===== src/rtl/serial_adder_ctrl.sv =====
// Bit-serial WIDTH-bit adder: one full-adder cell, LSB-first, one bit per clock.
// Optional subtract support is compiled in with `define SERIAL_ADD_SUB_EN.

module student_full_adder (
    input  logic a,
    input  logic b,
    input  logic c,
    output logic sum,
    output logic carry
);
    assign sum   = a ^ b ^ c;
    assign carry = (a & b) | (c & (a ^ b));
endmodule

module serial_adder_ctrl #(
    parameter int WIDTH = 16
) (
    input  logic             clk,
    input  logic             reset,
    input  logic             start,
    input  logic [WIDTH-1:0] a,
    input  logic [WIDTH-1:0] b,
`ifdef SERIAL_ADD_SUB_EN
    input  logic             sub,
`endif
    output logic [WIDTH-1:0] sum,
    output logic             carry_out,
    output logic             busy,
    output logic             done
);
    localparam int CW = (WIDTH > 1) ? $clog2(WIDTH) : 1;

    typedef enum logic [1:0] {IDLE, RUN, DONE} state_t;

    state_t           state_reg, state_next;
    logic [WIDTH-1:0] a_reg, b_reg, res_reg;
    logic [CW-1:0]    cnt_reg;
    logic             carry_reg, co_reg;
    logic             sub_reg, sub_load;
    logic             accept, last_bit;
    logic             cell_b, cell_sum, cell_carry;

    // A start is honoured in IDLE and in DONE (back-to-back), never during RUN.
    assign accept   = start && (state_reg != RUN);
    assign last_bit = (cnt_reg == CW'(WIDTH - 1));

`ifdef SERIAL_ADD_SUB_EN
    assign sub_load = sub;
    always_ff @(posedge clk) begin
        if (reset)
            sub_reg <= 1'b0;
        else if (accept)
            sub_reg <= sub;
    end
`else
    assign sub_load = 1'b0;
    assign sub_reg  = 1'b0;
`endif

    // Subtraction is A + ~B + 1: invert B here, the +1 comes from the carry seed.
    assign cell_b = b_reg[0] ^ sub_reg;

    student_full_adder u_cell (
        .a     (a_reg[0]),
        .b     (cell_b),
        .c     (carry_reg),
        .sum   (cell_sum),
        .carry (cell_carry)
    );

    always_ff @(posedge clk) begin
        if (reset)
            state_reg <= IDLE;
        else
            state_reg <= state_next;
    end

    always_comb begin
        state_next = state_reg;
        case (state_reg)
            IDLE:    if (start) state_next = RUN;
            RUN:     if (last_bit) state_next = DONE;
            DONE:    state_next = start ? RUN : IDLE;
            default: state_next = IDLE;
        endcase
    end

    always_comb begin
        busy = (state_reg == RUN);
        done = (state_reg == DONE);
    end

    always_ff @(posedge clk) begin
        if (reset) begin
            a_reg     <= '0;
            b_reg     <= '0;
            res_reg   <= '0;
            cnt_reg   <= '0;
            carry_reg <= 1'b0;
            co_reg    <= 1'b0;
        end else if (accept) begin
            a_reg     <= a;
            b_reg     <= b;
            res_reg   <= '0;
            cnt_reg   <= '0;
            carry_reg <= sub_load;
            co_reg    <= 1'b0;
        end else if (state_reg == RUN) begin
            // Sum bits enter at the MSB so the LSB lands at bit 0 after WIDTH steps.
            res_reg   <= {cell_sum, res_reg[WIDTH-1:1]};
            a_reg     <= {1'b0, a_reg[WIDTH-1:1]};
            b_reg     <= {1'b0, b_reg[WIDTH-1:1]};
            carry_reg <= cell_carry;
            if (last_bit)
                co_reg <= cell_carry;
            else
                cnt_reg <= cnt_reg + 1'b1;
        end
    end

    assign sum       = res_reg;
    assign carry_out = co_reg;

endmodule


===== config.mk =====
export PLATFORM = ihp-sg13g2
export DESIGN_NAME = serial_adder_ctrl
export DESIGN_NICKNAME = d
export VERILOG_FILES = /design/src/rtl/serial_adder_ctrl.sv
export SDC_FILE = /design/constraint.sdc
export NUM_CORES = 1
export LEC_CHECK = 0
export BUFFER_PORTS_ARGS = -buffer_cell sg13g2_buf_2
export CAP_MARGIN = 5
export CORE_UTILIZATION = 42
export CTS_BUF_LIST = sg13g2_buf_8
export CTS_CLUSTER_DIAMETER = 40
export DETAILED_ROUTE_END_ITERATION = 16
export SETUP_SLACK_MARGIN = 0.5
export SYNTH_ARGS = -nofsm -noshare
export SYNTH_HDL_FRONTEND = slang
export SYNTH_SLANG_ARGS = --single-unit

===== constraint.sdc =====
create_clock -name clk -period 1.3 [get_ports clk]
set_clock_uncertainty 0.05 [all_clocks]
set_input_delay 0.13 -clock clk [delete_from_list [all_inputs] [get_ports clk]]
set_output_delay 0.13 -clock clk [all_outputs]
set_load 0.02 [all_outputs]

# Yosys cells after proc, flatten, opt, wreduce, memory -nomap -nowiden
# Cells that the tools add are included.
[totals] regBits=56 wordCells=35 latchBits=0 romBits=0 mem_count=0 in_bits=35 out_inout_bits=19 ramBits=0
[op_classes] order_cmp=0 add_sub_neg=1 n_reduce_logical=7 n_eq_ne=6 div=0 mux=8 multipliers=0 bitwise=6 shift=0
[op_table] operator="2-to-1 mux 16 bit" count=4
[op_table] operator="case mux 2 bit (3 select lines)" count=1
[op_table] operator="AND reduction 2 bit" count=3
[op_table] operator="adder 4 x 1 -> 4 bit, second input constant" count=1
[op_table] operator="== test 4 bit, second input constant" count=1
[op_table] operator="2-to-1 mux 2 bit" count=2
[op_table] operator="inequality test 2 x 1 -> 1 bit, second input constant" count=2
[op_table] operator="bitwise AND 1 bit" count=2
[op_table] operator="== test 2 x 1 -> 1 bit, second input constant" count=1
[op_table] operator="== test 2 bit, second input constant" count=1
[op_table] operator="logical NOT 2 bit" count=1
[op_table] operator="inequality test 2 bit, second input constant" count=1
[op_table] operator="nonzero test 2 bit" count=1
[op_table] operator="OR reduction 2 bit" count=1
[op_table] operator="bitwise XOR 1 bit" count=2
[op_table] operator="logical AND 1 bit" count=1
[op_table] operator="2-to-1 mux 1 bit" count=1
[op_table] operator="inverter 1 bit" count=1
[op_table] operator="bitwise OR 1 bit" count=1

# Longest topological paths before layout
# Gate-level depths: netlist of run 1.
[depth] word_depth=3 ltp_mapped=6 depth_no_buf=5

# Cells and area by module
# A second synthesis of run 1 with hierarchy kept.
[unflattened] hier_cells=291 area_unflattened_um2=5102.1
[by_module_without_submodules] module="serial_adder_ctrl" n_inst=1 area_per_inst_um2=5049.4 cells_per_inst=286
[by_module_without_submodules] module="student_full_adder" n_inst=1 area_per_inst_um2=52.6 cells_per_inst=5

# Worst setup path after synthesis of run 1
# OpenSTA, ideal clock, no wires.
[synth_path] path_kind="register to register" from="register state_reg[1]" to="register carry_reg" path_stages_with_launch=7 setup_ps=122 arrival_time_ps=634 slack_ps=494 period_less_slack_ps=806 path_buffers=2 required_time_ps=1128 path_cell_list="dfrbpq_1 > nand2b_1 > buf_4 > buf_2 > nand2_1 > o21ai_1 > nor2b_1"
[synth_via] elab_chain_cells=3
[synth_rtl] element="start: declaration" line="35" text="state_t state_reg, state_next;"
[synth_rtl] element="start signal: assignment" line="75" text="state_reg <= state_next;"
[synth_rtl] element="inequality test 2 x 1 -> 1 bit" line="44" text="assign accept = start && (state_reg != RUN);"
[synth_rtl] element="logical AND 1 bit" line="44"
[synth_rtl] element="OR reduction 2 bit (no line)"
[synth_rtl] element="end signal: assignment" line="106" text="carry_reg <= sub_load;"
[synth_rtl] element="end signal: assignment" line="113" text="carry_reg <= cell_carry;"
[synth_rtl] element="end: declaration" line="38" text="logic carry_reg, co_reg;"
# Parallel ways exist; a longest one is shown, timed or not.
# A chain may end at the register's enable or synchronous reset.

# Worst setup path in the final report of run 1
[layout_path] from="register state_reg[1]" to="register res_reg[1] (netlist: sum[1])"
[layout_via] elab_chain_cells=3
[layout_rtl] element="inequality test 2 x 1 -> 1 bit" line="44"
[layout_rtl] element="logical AND 1 bit" line="44"
[layout_rtl] element="OR reduction 2 bit (no line)"
[layout_rtl] element="end signal: assignment" line="110" text="res_reg <= {cell_sum, res_reg[WIDTH-1:1]};"
[layout_rtl] element="end: declaration" line="36" text="logic [WIDTH-1:0] a_reg, b_reg, res_reg;"
# Parallel ways exist; a longest one is shown, timed or not.

==> results.md, run 1 <==
* Status: completed
* Core area at 11430 um^2
* Register clock-pin slew on the reported worst setup and hold paths at 30 ps
* Worst-Margin Slew at 225.0 ps
* Pleak at 320.2 nW
* Syn Std Cell Area at 4966 um^2
* WL Metal3 at 3845 um
* Area grow syn2layout at 44.61%
* Metal4 wire len at 134 um
* Row count at 28
* Via Count at 2236
* First-pass GRT wire length at 14270 um
* Clock sink count at 56
* Endpoints failing setup at 0
* Startpoint types: register
* Max Fanout on Critical Path at 8
* Most used cell, CP: buf_8
* Post-synthesis sequential area ratio at 55.24%
* Layout Cells excl Fill at 429
* Most frequent cells in the layout: 58 x buf_2, 56 x tiehi, 52 x dfrbpq_1
* HPWL after DPL at 6893 um
* Placed cells at 404
* Global route overflow at 0
* Setup TNS at 0 ps
* CTS H-tree lvls at 3
* Die area at 20660 um^2
* Crit. End Element: register
* # Taps at 0
* Relative slew margins at 91.03%
* Clk Latency, worst-skew pair at 170 ps
* Finished layout cell area at 7181 um^2
* N_diodes at 0
* Commonest non-fill, non-tap cell in the layout: buf_2
* Routed WL at 9736 um
* Final Wtd Congestion at 0.4801
* Via density at 5.212
* Metal2 WL at 5757 um
* All-Layer GR Usage at 6.245%
* Root Driver: buf_8
* Synth warn at 1
* Crit path DAT at 970 ps
* Maximum VDD drop at 0.005852 V
* CP required at 1300 ps
* CTS Buf Count at 9
* Layout Nets at 466
* Synth Register Bits at 56
* Largest net degree at the start of global routing at 9
* Peak Freq at 1034 MHz
* Share of cells above drive strength 1 at 38.93%
* CTS tree: done
* Distinct cells, synth at 23
* WL/cell at 22.69 um
* Post-DRT Antenna Nets at 0
* RSZ-0062 raised after global routing: true
* CP Cell Sequence: nand2b_2 > buf_8 > a21o_2 > buf_8 > a21oi_2
* Power, Total at 3.947 mW
* Post-Synthesis Cells at 285
* Initial core utilization at 43.44%
* # DRC at 0
* Clock buffer depth at 2
* Fin util at 62.83%
* Max-slew violations at 0
* Die Ht at 143.7 um
* Pwr Density at 549.6 nW/um^2
* Setup CP Type: reg2reg
* Slowest stage cell, crit path: a21o_2
* Max-fanout violation count at 0
* Post-DP Area at 5891 um^2
* Worst Hold Class: in2reg
* Average cell area after synthesis at 17.42 um^2
* Number of global-route vias before repair at 2299
* Fill cell count at 577
* Max incr delay on CP at 200 ps
* IO Count at 54
* Initial DRT Pass Iterations at 4
* Antenna violations before repair at 0
* DR iter-0 viols at 134
* Die width at 143.7 um
* Max-Cap Viols at 0
* Period Utilization, post-route at 74.42%
* Final Hold Fails at 0
* Number of port buffers at 53
* Minimum clock period at 967.4 ps
==> final cells by class <==
cell class / instances / area, um^2 / share of cell area, %
Inverter: 3 / 21.77 / 0.3032
Tie cell: 56 / 406.4 / 5.659
Sequential cell: 56 / 2751 / 38.30
Timing Repair Buffer: 101 / 1452 / 20.21
Multi-Input combinational cell: 204 / 2339 / 32.57
Clock buffer: 9 / 212.3 / 2.956
==> cell usage after synthesis, drive strengths merged <==
library cell,instances,area [um^2]
a21o,2,25.40
a21oi,23,208.7
nand3b,1,12.70
nand2b,1,9.072
o21ai,3,27.22
buf,21,206.8
nand4,2,21.77
mux2,31,562.5
nand2,32,232.2
nor2b,5,45.36
and2,1,9.072
dfrbpq,56,2743
nor2,64,464.5
nor3,35,317.5
xnor2,2,29.03
nand3,1,9.072
or3,1,12.70
inv,3,21.77
tiehi,1,7.258
==> final timing paths <==
path	start	to	slack, ps	cells after the start
min reg2reg	sum[0]$_SDFFE_PP0P_	sum[0]$_SDFFE_PP0P_	250	2
max reg2reg	state_reg[1]$_SDFFE_PP0P_	sum[1]$_SDFFE_PP0P_	330	5
max	state_reg[1]$_SDFFE_PP0P_	sum[1]$_SDFFE_PP0P_	330	5
min	b[15]	b_reg[15]$_SDFFE_PP0P_	130	3
==> through the flow <==
step | setup WS [ps] | hold slack, ps
after floorplan | 499.5 | 206.9
after CTS | 321.2 | 85.75
final | 332.6 | 126.9
after global placement | 246.6 | 239.0
after global routing | 301.6 | 133.0
after detailed placement | 184.5 | 241.6
==> timing repair <==
item                                    4_1_cts  5_1_grt
setup buffers                                 6       10
gates cloned                                  0        0
hold buffers                                  0        0
resized for setup                            51       90
pin swaps                                     4       32
endpoints found under the setup margin       58       58
==> logic make-up after synthesis <==
family                 count (synthesis)  share of synthesized area [%]
AO/OA/AOI/OAI                         28                          5.261
XOR/XNOR                               2                         0.5846
buffers and inverters                 24                          4.604
flip-flops                            56                          55.24
multiplexers                          31                          11.33
other                                  1                         0.1461
AND/OR/NAND/NOR                      143                          22.84
==> power by group <==
group	switching, mW	internal [mW]
Clock	0.396	0.510
Sequential	0.0379	2.45
Combinational	0.241	0.315
Total	0.674	3.27
==> critical path: cells and delay by family, from the launching register on <==
family,cells,cell delay [ps]
compound gates,2,260
buf+inv,2,220
flops,1,180
simple gates,1,140
==> per-layer routing <==
metal | track usage (%) | part of all wire (%) | vias to the layer above
Metal4 | 0 | 1.4 | 0
Metal3 | 9.378 | 39 | 22
Metal5 | 0 | 0 | -
Metal1 | - | - | 1232
Metal2 | 16.40 | 59 | 982
(Power assumes the default switching activity.)
==> run 2: changes to the inputs <==
ABC_AREA = 1   (was default)
clock period = 1 ns   (was 1.3 ns; I/O delays follow)
==> results.md, run 2 <==
* Status: finished with violations (was completed)
* Violations in the final reports: negative setup slack
* Period Utilization, post-route at 102.2% (was 74.42%)
* Distinct cells, synth at 21 (was 23)
* Worst-Margin Slew at 194.7 ps (was 225.0 ps)
* WL/cell at 19.37 um (was 22.69 um)
* Post-DRT Antenna Nets at 0 (unchanged)
* DR iter-0 viols at 133 (was 134)
* Most frequent cell after synthesis: nand2_1 (was nor2_1)
* # Taps at 0 (unchanged)
* Clk Latency, worst-skew pair at 170 ps (about the same)
* Die Ht at 147.1 um (was 143.7 um)
* CP Cell Sequence: inv_2 > nor2_2 > nor2_2 > buf_1 > buf_1 > buf_1 > buf_1 > buf_1 > nand2_1 > a21oi_1 (was nand2b_2 > buf_8 > a21o_2 > buf_8 > a21oi_2)
* Endpoints failing setup at 1 (was 0)
* Finished layout cell area at 7914 um^2 (was 7181 um^2)
* # DRC at 0 (unchanged)
* Core area at 12260 um^2 (was 11430 um^2)
* RSZ-0062 raised after global routing: true (unchanged)
* Top post-synthesis cells by area: dfrbpq_1 52%, nand2_1 15%, nor2_1 9.6%, nor2b_1 5.5%, nand3_1 5.3% (was dfrbpq_1 55%, mux2_1 11%, nor2_1 9.4%, nor3_1 6.4%, nand2_1 4.7%)
* Max-Cap Viols at 0 (unchanged)
* Post-synthesis sequential area ratio at 51.94% (was 55.24%)
* Max-fanout violation count at 0 (unchanged)
* Row count at 29 (was 28)
* Antenna violations before repair at 0 (unchanged)
* Die area at 21650 um^2 (was 20660 um^2)
* Post-Synthesis Cells at 364 (was 285)
* Hold endpoint: b_reg[12]$_SDFFE_PP0P_ (was b_reg[15]$_SDFFE_PP0P_)
* Reg2reg end: a_reg[15]$_SDFFE_PP0P_ (was sum[1]$_SDFFE_PP0P_)
* Commonest non-fill, non-tap cell in the layout: nand2_1 (was buf_2)
* N_diodes at 0 (unchanged)
* Number of global-route vias before repair at 2759 (was 2299)
* R2R Path Start: state_reg[0]$_SDFFE_PP0P_ (was state_reg[1]$_SDFFE_PP0P_)
* IO Count at 54 (unchanged)
* Pwr Density at 640.6 nW/um^2 (was 549.6 nW/um^2)
* Worst r2r path cells at 10 (was 5)
* Most frequent cells in the layout: 68 x nand2_1, 56 x tiehi, 51 x buf_2 (was 58 x buf_2, 56 x tiehi, 52 x dfrbpq_1)
* CP top delay family: buffers and inverters (was compound AO/OA/AOI/OAI gates)
* Share of the synthesized area in the top cell type at 51.94% (was 55.24%)
* Via Count at 2656 (was 2236)
* Initial DRT Pass Iterations at 4 (unchanged)
* Cell taking the most area after synthesis: dfrbpq_1 (unchanged)
* All-Layer GR Usage at 6.772% (was 6.245%)
* Root Driver: buf_8 (unchanged)
* Relative slew margins at 92.24% (was 91.03%)
* Startpoint types: register (unchanged)
* Final Wtd Congestion at 0.4828 (was 0.4801)
* Routed WL at 10690 um (was 9736 um)
* Synth Register Bits at 56 (unchanged)
* Most used cell, CP: buf_1 (was buf_8)
* CTS H-tree lvls at 3 (unchanged)
* First-pass GRT wire length at 16900 um (was 14270 um)
* CTS Buf Count at 9 (unchanged)
* HPWL after DPL at 7430 um (was 6893 um)
* Largest net degree at the start of global routing at 9 (unchanged)
* Max Fanout on Critical Path at 4 (was 8)
* Global route overflow at 0 (unchanged)
* Area grow syn2layout at 49.85% (was 44.61%)
* Clock buffer depth at 2 (unchanged)
* CTS tree: done (unchanged)
* Worst Hold Class: in2reg (unchanged)
* Crit. End Element: register (unchanged)
* Number of port buffers at 53 (unchanged)
* Share of cells above drive strength 1 at 39.86% (was 38.93%)
* Pleak at 326.9 nW (was 320.2 nW)
* Top FF cell, synth: dfrbpq_1 (unchanged)
* Slowest stage cell, crit path: dfrbpq_2 (was a21o_2)
* Placed cells at 488 (was 404)
* Layout Nets at 583 (was 466)
* Average cell area after synthesis at 14.51 um^2 (was 17.42 um^2)
* Power, Total at 5.070 mW (was 3.947 mW)
* Synth cell count leaders: 108 x nand2_1, 70 x nor2_1, 56 x dfrbpq_1 (was 64 x nor2_1, 56 x dfrbpq_1, 35 x nor3_1)
* Initial core utilization at 43.08% (was 43.44%)
* Synth warn at 1 (unchanged)
* Register clock-pin slew on the reported worst setup and hold paths at 30 ps (about the same)
* Hold Path Stages at 2 (was 3)
* Final setup margin at -22.00 ps (was 332.6 ps)
* Syn Std Cell Area at 5282 um^2 (was 4966 um^2)
* Minimum clock period at 1022 ps (was 967.4 ps)
* Clock sink count at 56 (unchanged)
* Max incr delay on CP at 190 ps (was 200 ps)
* Bufs and invs on worst path at 6 (was 2)
* Max-slew violations at 0 (unchanged)
* Final Hold Fails at 0 (unchanged)
* Hold path start: reset (was b[15])
* Fill cell count at 651 (was 577)
* Via density at 4.812 (was 5.212)
* Layout Cells excl Fill at 552 (was 429)
* Die width at 147.1 um (was 143.7 um)
* CP required at 1000 ps (was 1300 ps)
* Post-DP Area at 6303 um^2 (was 5891 um^2)
* Worst reg-to-reg setup slack at -20 ps (was 330 ps)
* Crit path DAT at 1020 ps (was 970 ps)
* Peak Freq at 978.5 MHz (was 1034 MHz)
* Maximum VDD drop at 0.01099 V (was 0.005852 V)
* Setup CP Type: reg2reg (unchanged)
run 2: changes by cell type in the layout (fill, tap and decap cells not counted), moves of 7 or more:
cell,change
dfrbpq_1,-15
buf_1,+31
nand3_1,+30
buf_8,+21
dfrbpq_2,+15
mux2_1,-31
nand2_2,+39
nor2b_1,+19
nand2_1,+38
buf_2,-7
nor3_1,-14
nor2b_2,+8
nor3_2,-20
inv_1,+9
run 2: timing repair:
action,in CTS,in global routing
resized for setup,95,73
pin swaps,13,7
hold buffers,0,0
setup buffers,40,9
setup endpoints to repair,75,75
cloned,0,0
run 2: layout make-up:
cell class / instances / area, um^2 / area share (%)
clock buffer: 9 / 212.3 / 2.682
clock inverter: 6 / 32.66 / 0.4127
inverter: 11 / 88.91 / 1.123
multi-input combinational: 275 / 2544 / 32.14
sequential: 56 / 2778 / 35.10
tie: 56 / 406.4 / 5.135
timing repair buffer: 139 / 1853 / 23.41
run 2: worst register-to-register path: cells and delay by family (launching register included):
kind,cells,stage delay (ps)
buf+inv,6,400
flops,1,190
simple gates,3,190
compound gates,1,60
run 2: worst max-delay path by stage:
stage | from | endpoint | slack, ps | cells past startpoint
floorplan | state_reg[0]$_SDFFE_PP0P_ | sum[5]$_SDFFE_PP0P_ | 90 | 8
global placement | state_reg[0]$_SDFFE_PP0P_ | b_reg[0]$_SDFFE_PP0P_ | 10 | 9
detailed placement | state_reg[0]$_SDFFE_PP0P_ | sum[5]$_SDFFE_PP0P_ | -40 | 6
CTS | state_reg[0]$_SDFFE_PP0P_ | carry_out$_SDFFE_PP0P_ | 10 | 8
global route | state_reg[0]$_SDFFE_PP0P_ | a_reg[15]$_SDFFE_PP0P_ | -90 | 10
finish | state_reg[0]$_SDFFE_PP0P_ | a_reg[15]$_SDFFE_PP0P_ | -20 | 10
run 2: kinds of logic (layout without fill, tap and decap cells):
| kind of cell | count (synthesis) | after routing | share of synthesized area (%) |
|---|---|---|---|
| and+or+nand+nor | 249 | 249 | 36.79 |
| DFF | 56 | 56 | 51.94 |
| buffers and inverters | 32 | 165 | 5.531 |
| AOI/OAI and AO/OA | 25 | 25 | 5.325 |
| other | 1 | 56 | 0.1374 |
| xor gates and xnor gates | 1 | 1 | 0.2748 |
run 2: metrics by stage:
| step | setup WS (ps) | hold slack, ps | utilization [%] | setup TNS [ps] |
|---|---|---|---|---|
| detailed placement | -35.98 | 218.6 | 51.41 | -169.5 |
| floorplan | 92.58 | 164.3 | - | 0 |
| finish | -22.00 | 33.51 | 64.56 | -22.00 |
| global placement | 10.50 | 213.3 | 51.41 | 0 |
| global route | -90.70 | 25.06 | 64.56 | -1073 |
| CTS | 9.666 | 27.66 | 61.09 | 0 |
run 2: routing by layer:
| metal | vias up | wire (um) | global-route usage, % |
|---|---|---|---|
| Metal5 | - | 0 | 0 |
| Metal2 | 1127 | 6420 | 18.19 |
| Metal3 | 32 | 4071 | 9.901 |
| Metal1 | 1497 | - | - |
| Metal4 | 0 | 199 | 0 |
run 2: power breakdown:
| group | internal [mW] | total (mW) | switching, mW |
|---|---|---|---|
| logic | 0.350 | 0.662 | 0.311 |
| registers | 3.14 | 3.18 | 0.0374 |
| clock network | 0.682 | 1.23 | 0.545 |
==> run 3: changes to the inputs <==
ABC_AREA = default   (was 1)
==> results.md, run 3 (synthesized netlist as in run 1, its figures left out) <==
* Minimum clock period at 920.1 ps (was 1022 ps)
* Max Fanout on Critical Path at 5 (was 4)
* Startpoint types: register (unchanged)
* Via Count at 2217 (was 2656)
* Clk Latency, worst-skew pair at 170 ps (about the same)
* Relative slew margins at 93.38% (was 92.24%)
* Global route overflow at 0 (unchanged)
* Core area at 11430 um^2 (was 12260 um^2)
* Power, Total at 5.039 mW (was 5.070 mW)
* Combinational share of power at 12.2% (was 13.1%)
* Final Hold Fails at 0 (unchanged)
* Share of cells above drive strength 1 at 35.15% (was 39.86%)
* Post-DRT Antenna Nets at 0 (unchanged)
* Die area at 20660 um^2 (was 21650 um^2)
* Initial DRT Pass Iterations at 4 (unchanged)
* CTS H-tree lvls at 3 (unchanged)
* Row count at 28 (was 29)
* Root Driver: buf_8 (unchanged)
* # Taps at 0 (unchanged)
* Crit. End Element: register (unchanged)
* WL/cell at 21.07 um (was 19.37 um)
* CP required at 1010 ps (was 1000 ps)
* N_diodes at 0 (unchanged)
* Peak Freq at 1087 MHz (was 978.5 MHz)
* Largest net degree at the start of global routing at 9 (unchanged)
* NetSw at 0.8510 mW (was 0.8933 mW)
* Pwr Density at 699.2 nW/um^2 (was 640.6 nW/um^2)
* Layout Cells excl Fill at 441 (was 552)
* Register clock-pin slew on the reported worst setup and hold paths at 30 ps (about the same)
* Number of port buffers at 53 (unchanged)
* Clock buffer depth at 2 (unchanged)
* Die Ht at 143.7 um (was 147.1 um)
* Max-slew violations at 0 (unchanged)
* Hold_buf cts at 0 (unchanged)
* Via density at 5.027 (was 4.812)
* Die width at 143.7 um (was 147.1 um)
* DR iter-0 viols at 108 (was 133)
* Max-fanout violation count at 0 (unchanged)
* Fin Hold WS at 67.16 ps (was 33.51 ps)
* # DRC at 0 (unchanged)
* IO Count at 54 (unchanged)
* Antenna violations before repair at 0 (unchanged)
* Worst-Margin Slew at 166.0 ps (was 194.7 ps)
* Status: completed (was finished with violations)
* Post-DP Area at 6042 um^2 (was 6303 um^2)
* Setup CP Type: reg2reg (unchanged)
* CTS tree: done (unchanged)
* HPWL after DPL at 6685 um (was 7430 um)
* All-Layer GR Usage at 6.374% (was 6.772%)
* Period Utilization, post-route at 92.01% (was 102.2%)
* First-pass GRT wire length at 14770 um (was 16900 um)
* Endpoints failing setup at 0 (was 1)
* Area grow syn2layout at 45.12% (was 49.85%)
* Sw frac at 16.89% (was 17.62%)
* Worst Hold Class: in2reg (unchanged)
* Initial core utilization at 43.44% (was 43.08%)
* Final Wtd Congestion at 0.4719 (was 0.4828)
* Sequential power share at 64.2% (was 62.8%)
* Clock sink count at 56 (unchanged)
* Max-Cap Viols at 0 (unchanged)
* Crit path DAT at 930 ps (was 1020 ps)
* Int Pwr at 4.188 mW (was 4.176 mW)
* Layout Nets at 478 (was 583)
* Commonest non-fill, non-tap cell in the layout: tiehi (was nand2_1)
* Clk pwr share at 23.6% (was 24.2%)
* Routed WL at 9294 um (was 10690 um)
* Most frequent cells in the layout: 56 x tiehi, 43 x nor2_1, 43 x buf_2 (was 68 x nand2_1, 56 x tiehi, 51 x buf_2)
* Setup TNS at 0 ps (was -22.00 ps)
* Finished layout cell area at 7207 um^2 (was 7914 um^2)
* RSZ-0062 raised after global routing: true (unchanged)
* Pleak at 317.4 nW (was 326.9 nW)
* Number of global-route vias before repair at 2383 (was 2759)
* Placed cells at 404 (was 488)
* Maximum VDD drop at 0.01017 V (was 0.01099 V)
* CTS Buf Count at 9 (unchanged)
-- run 3: cell count changes in the layout (fill, tap and decap cells not counted), sizes merged, moves of 9 or more --
cell   delta
mux2     +31
buf      -26
nor2      -9
nor2b    -27
nand3    -30
nor3     +34
inv      -14
nand2    -77
-- run 3: critical path, cell delays in order (launching register included) --
cell and delay (ps):
dfrbpq_1 170, nand2b_2 130, buf_8 100, buf_8 70
buf_16 80, o21ai_1 80, nor2b_2 120
-- run 3: what timing repair did --
action | 4_1_cts | 5_1_grt
setup buffers | 23 | 5
endpoints found under the setup margin | 75 | 75
pin swaps | 14 | 5
resized for setup | 85 | 26
-- run 3: final cells by class --
cell class                 count  area, um^2
fill                         595        4224
sequential                    56        2781
clock buffer                   9       212.3
multi-input combinational    204        2212
inverter                       3       29.03
timing repair buffer         113        1566
tie                           56       406.4
-- run 3: routing by layer --
layer | track usage [%] | vias up | routed length, um
Metal5 | 0 | - | 0
Metal3 | 9.395 | 14 | 3778
Metal4 | 0 | 0 | 47
Metal1 | - | 1256 | -
Metal2 | 16.96 | 947 | 5468
-- run 3: path summary, 6_finish.rpt --
kind | cells past startpoint | endpoint | slack, ps | startpoint
worst max-delay path | 6 | carry_reg$_SDFFE_PP0P_ | 80 | state_reg[1]$_SDFFE_PP0P_
worst min-delay path | 3 | a_reg[15]$_SDFFE_PP0P_ | 70 | a[15]
worst max register to register | 6 | carry_reg$_SDFFE_PP0P_ | 80 | state_reg[1]$_SDFFE_PP0P_
worst min register to register | 2 | a_reg[13]$_SDFFE_PP0P_ | 260 | a_reg[14]$_SDFFE_PP0P_
-- run 3: power groups by stage --
| stage | Clock (mW) | Sequential (mW) | Combinational [mW] |
|---|---|---|---|
| 3_3_place_gp | 0 | 3.25 | 0.472 |
| 5_1_grt | 1.30 | 3.24 | 0.671 |
| 6_report | 1.19 | 3.24 | 0.616 |
| 3_5_place_dp | 0 | 3.25 | 0.476 |
| 4_1_cts | 1.22 | 3.24 | 0.580 |
| 2_1_floorplan | 0 | 3.24 | 0.318 |
-- run 3: stage by stage --
step                      setup slack (ps)  utilization [%]
after global placement               67.18            52.86
after CTS                            60.46            61.59
final                                79.86            63.05
after detailed placement             17.08            52.86
after global routing                 39.71            63.05
after floorplan                      199.5                -
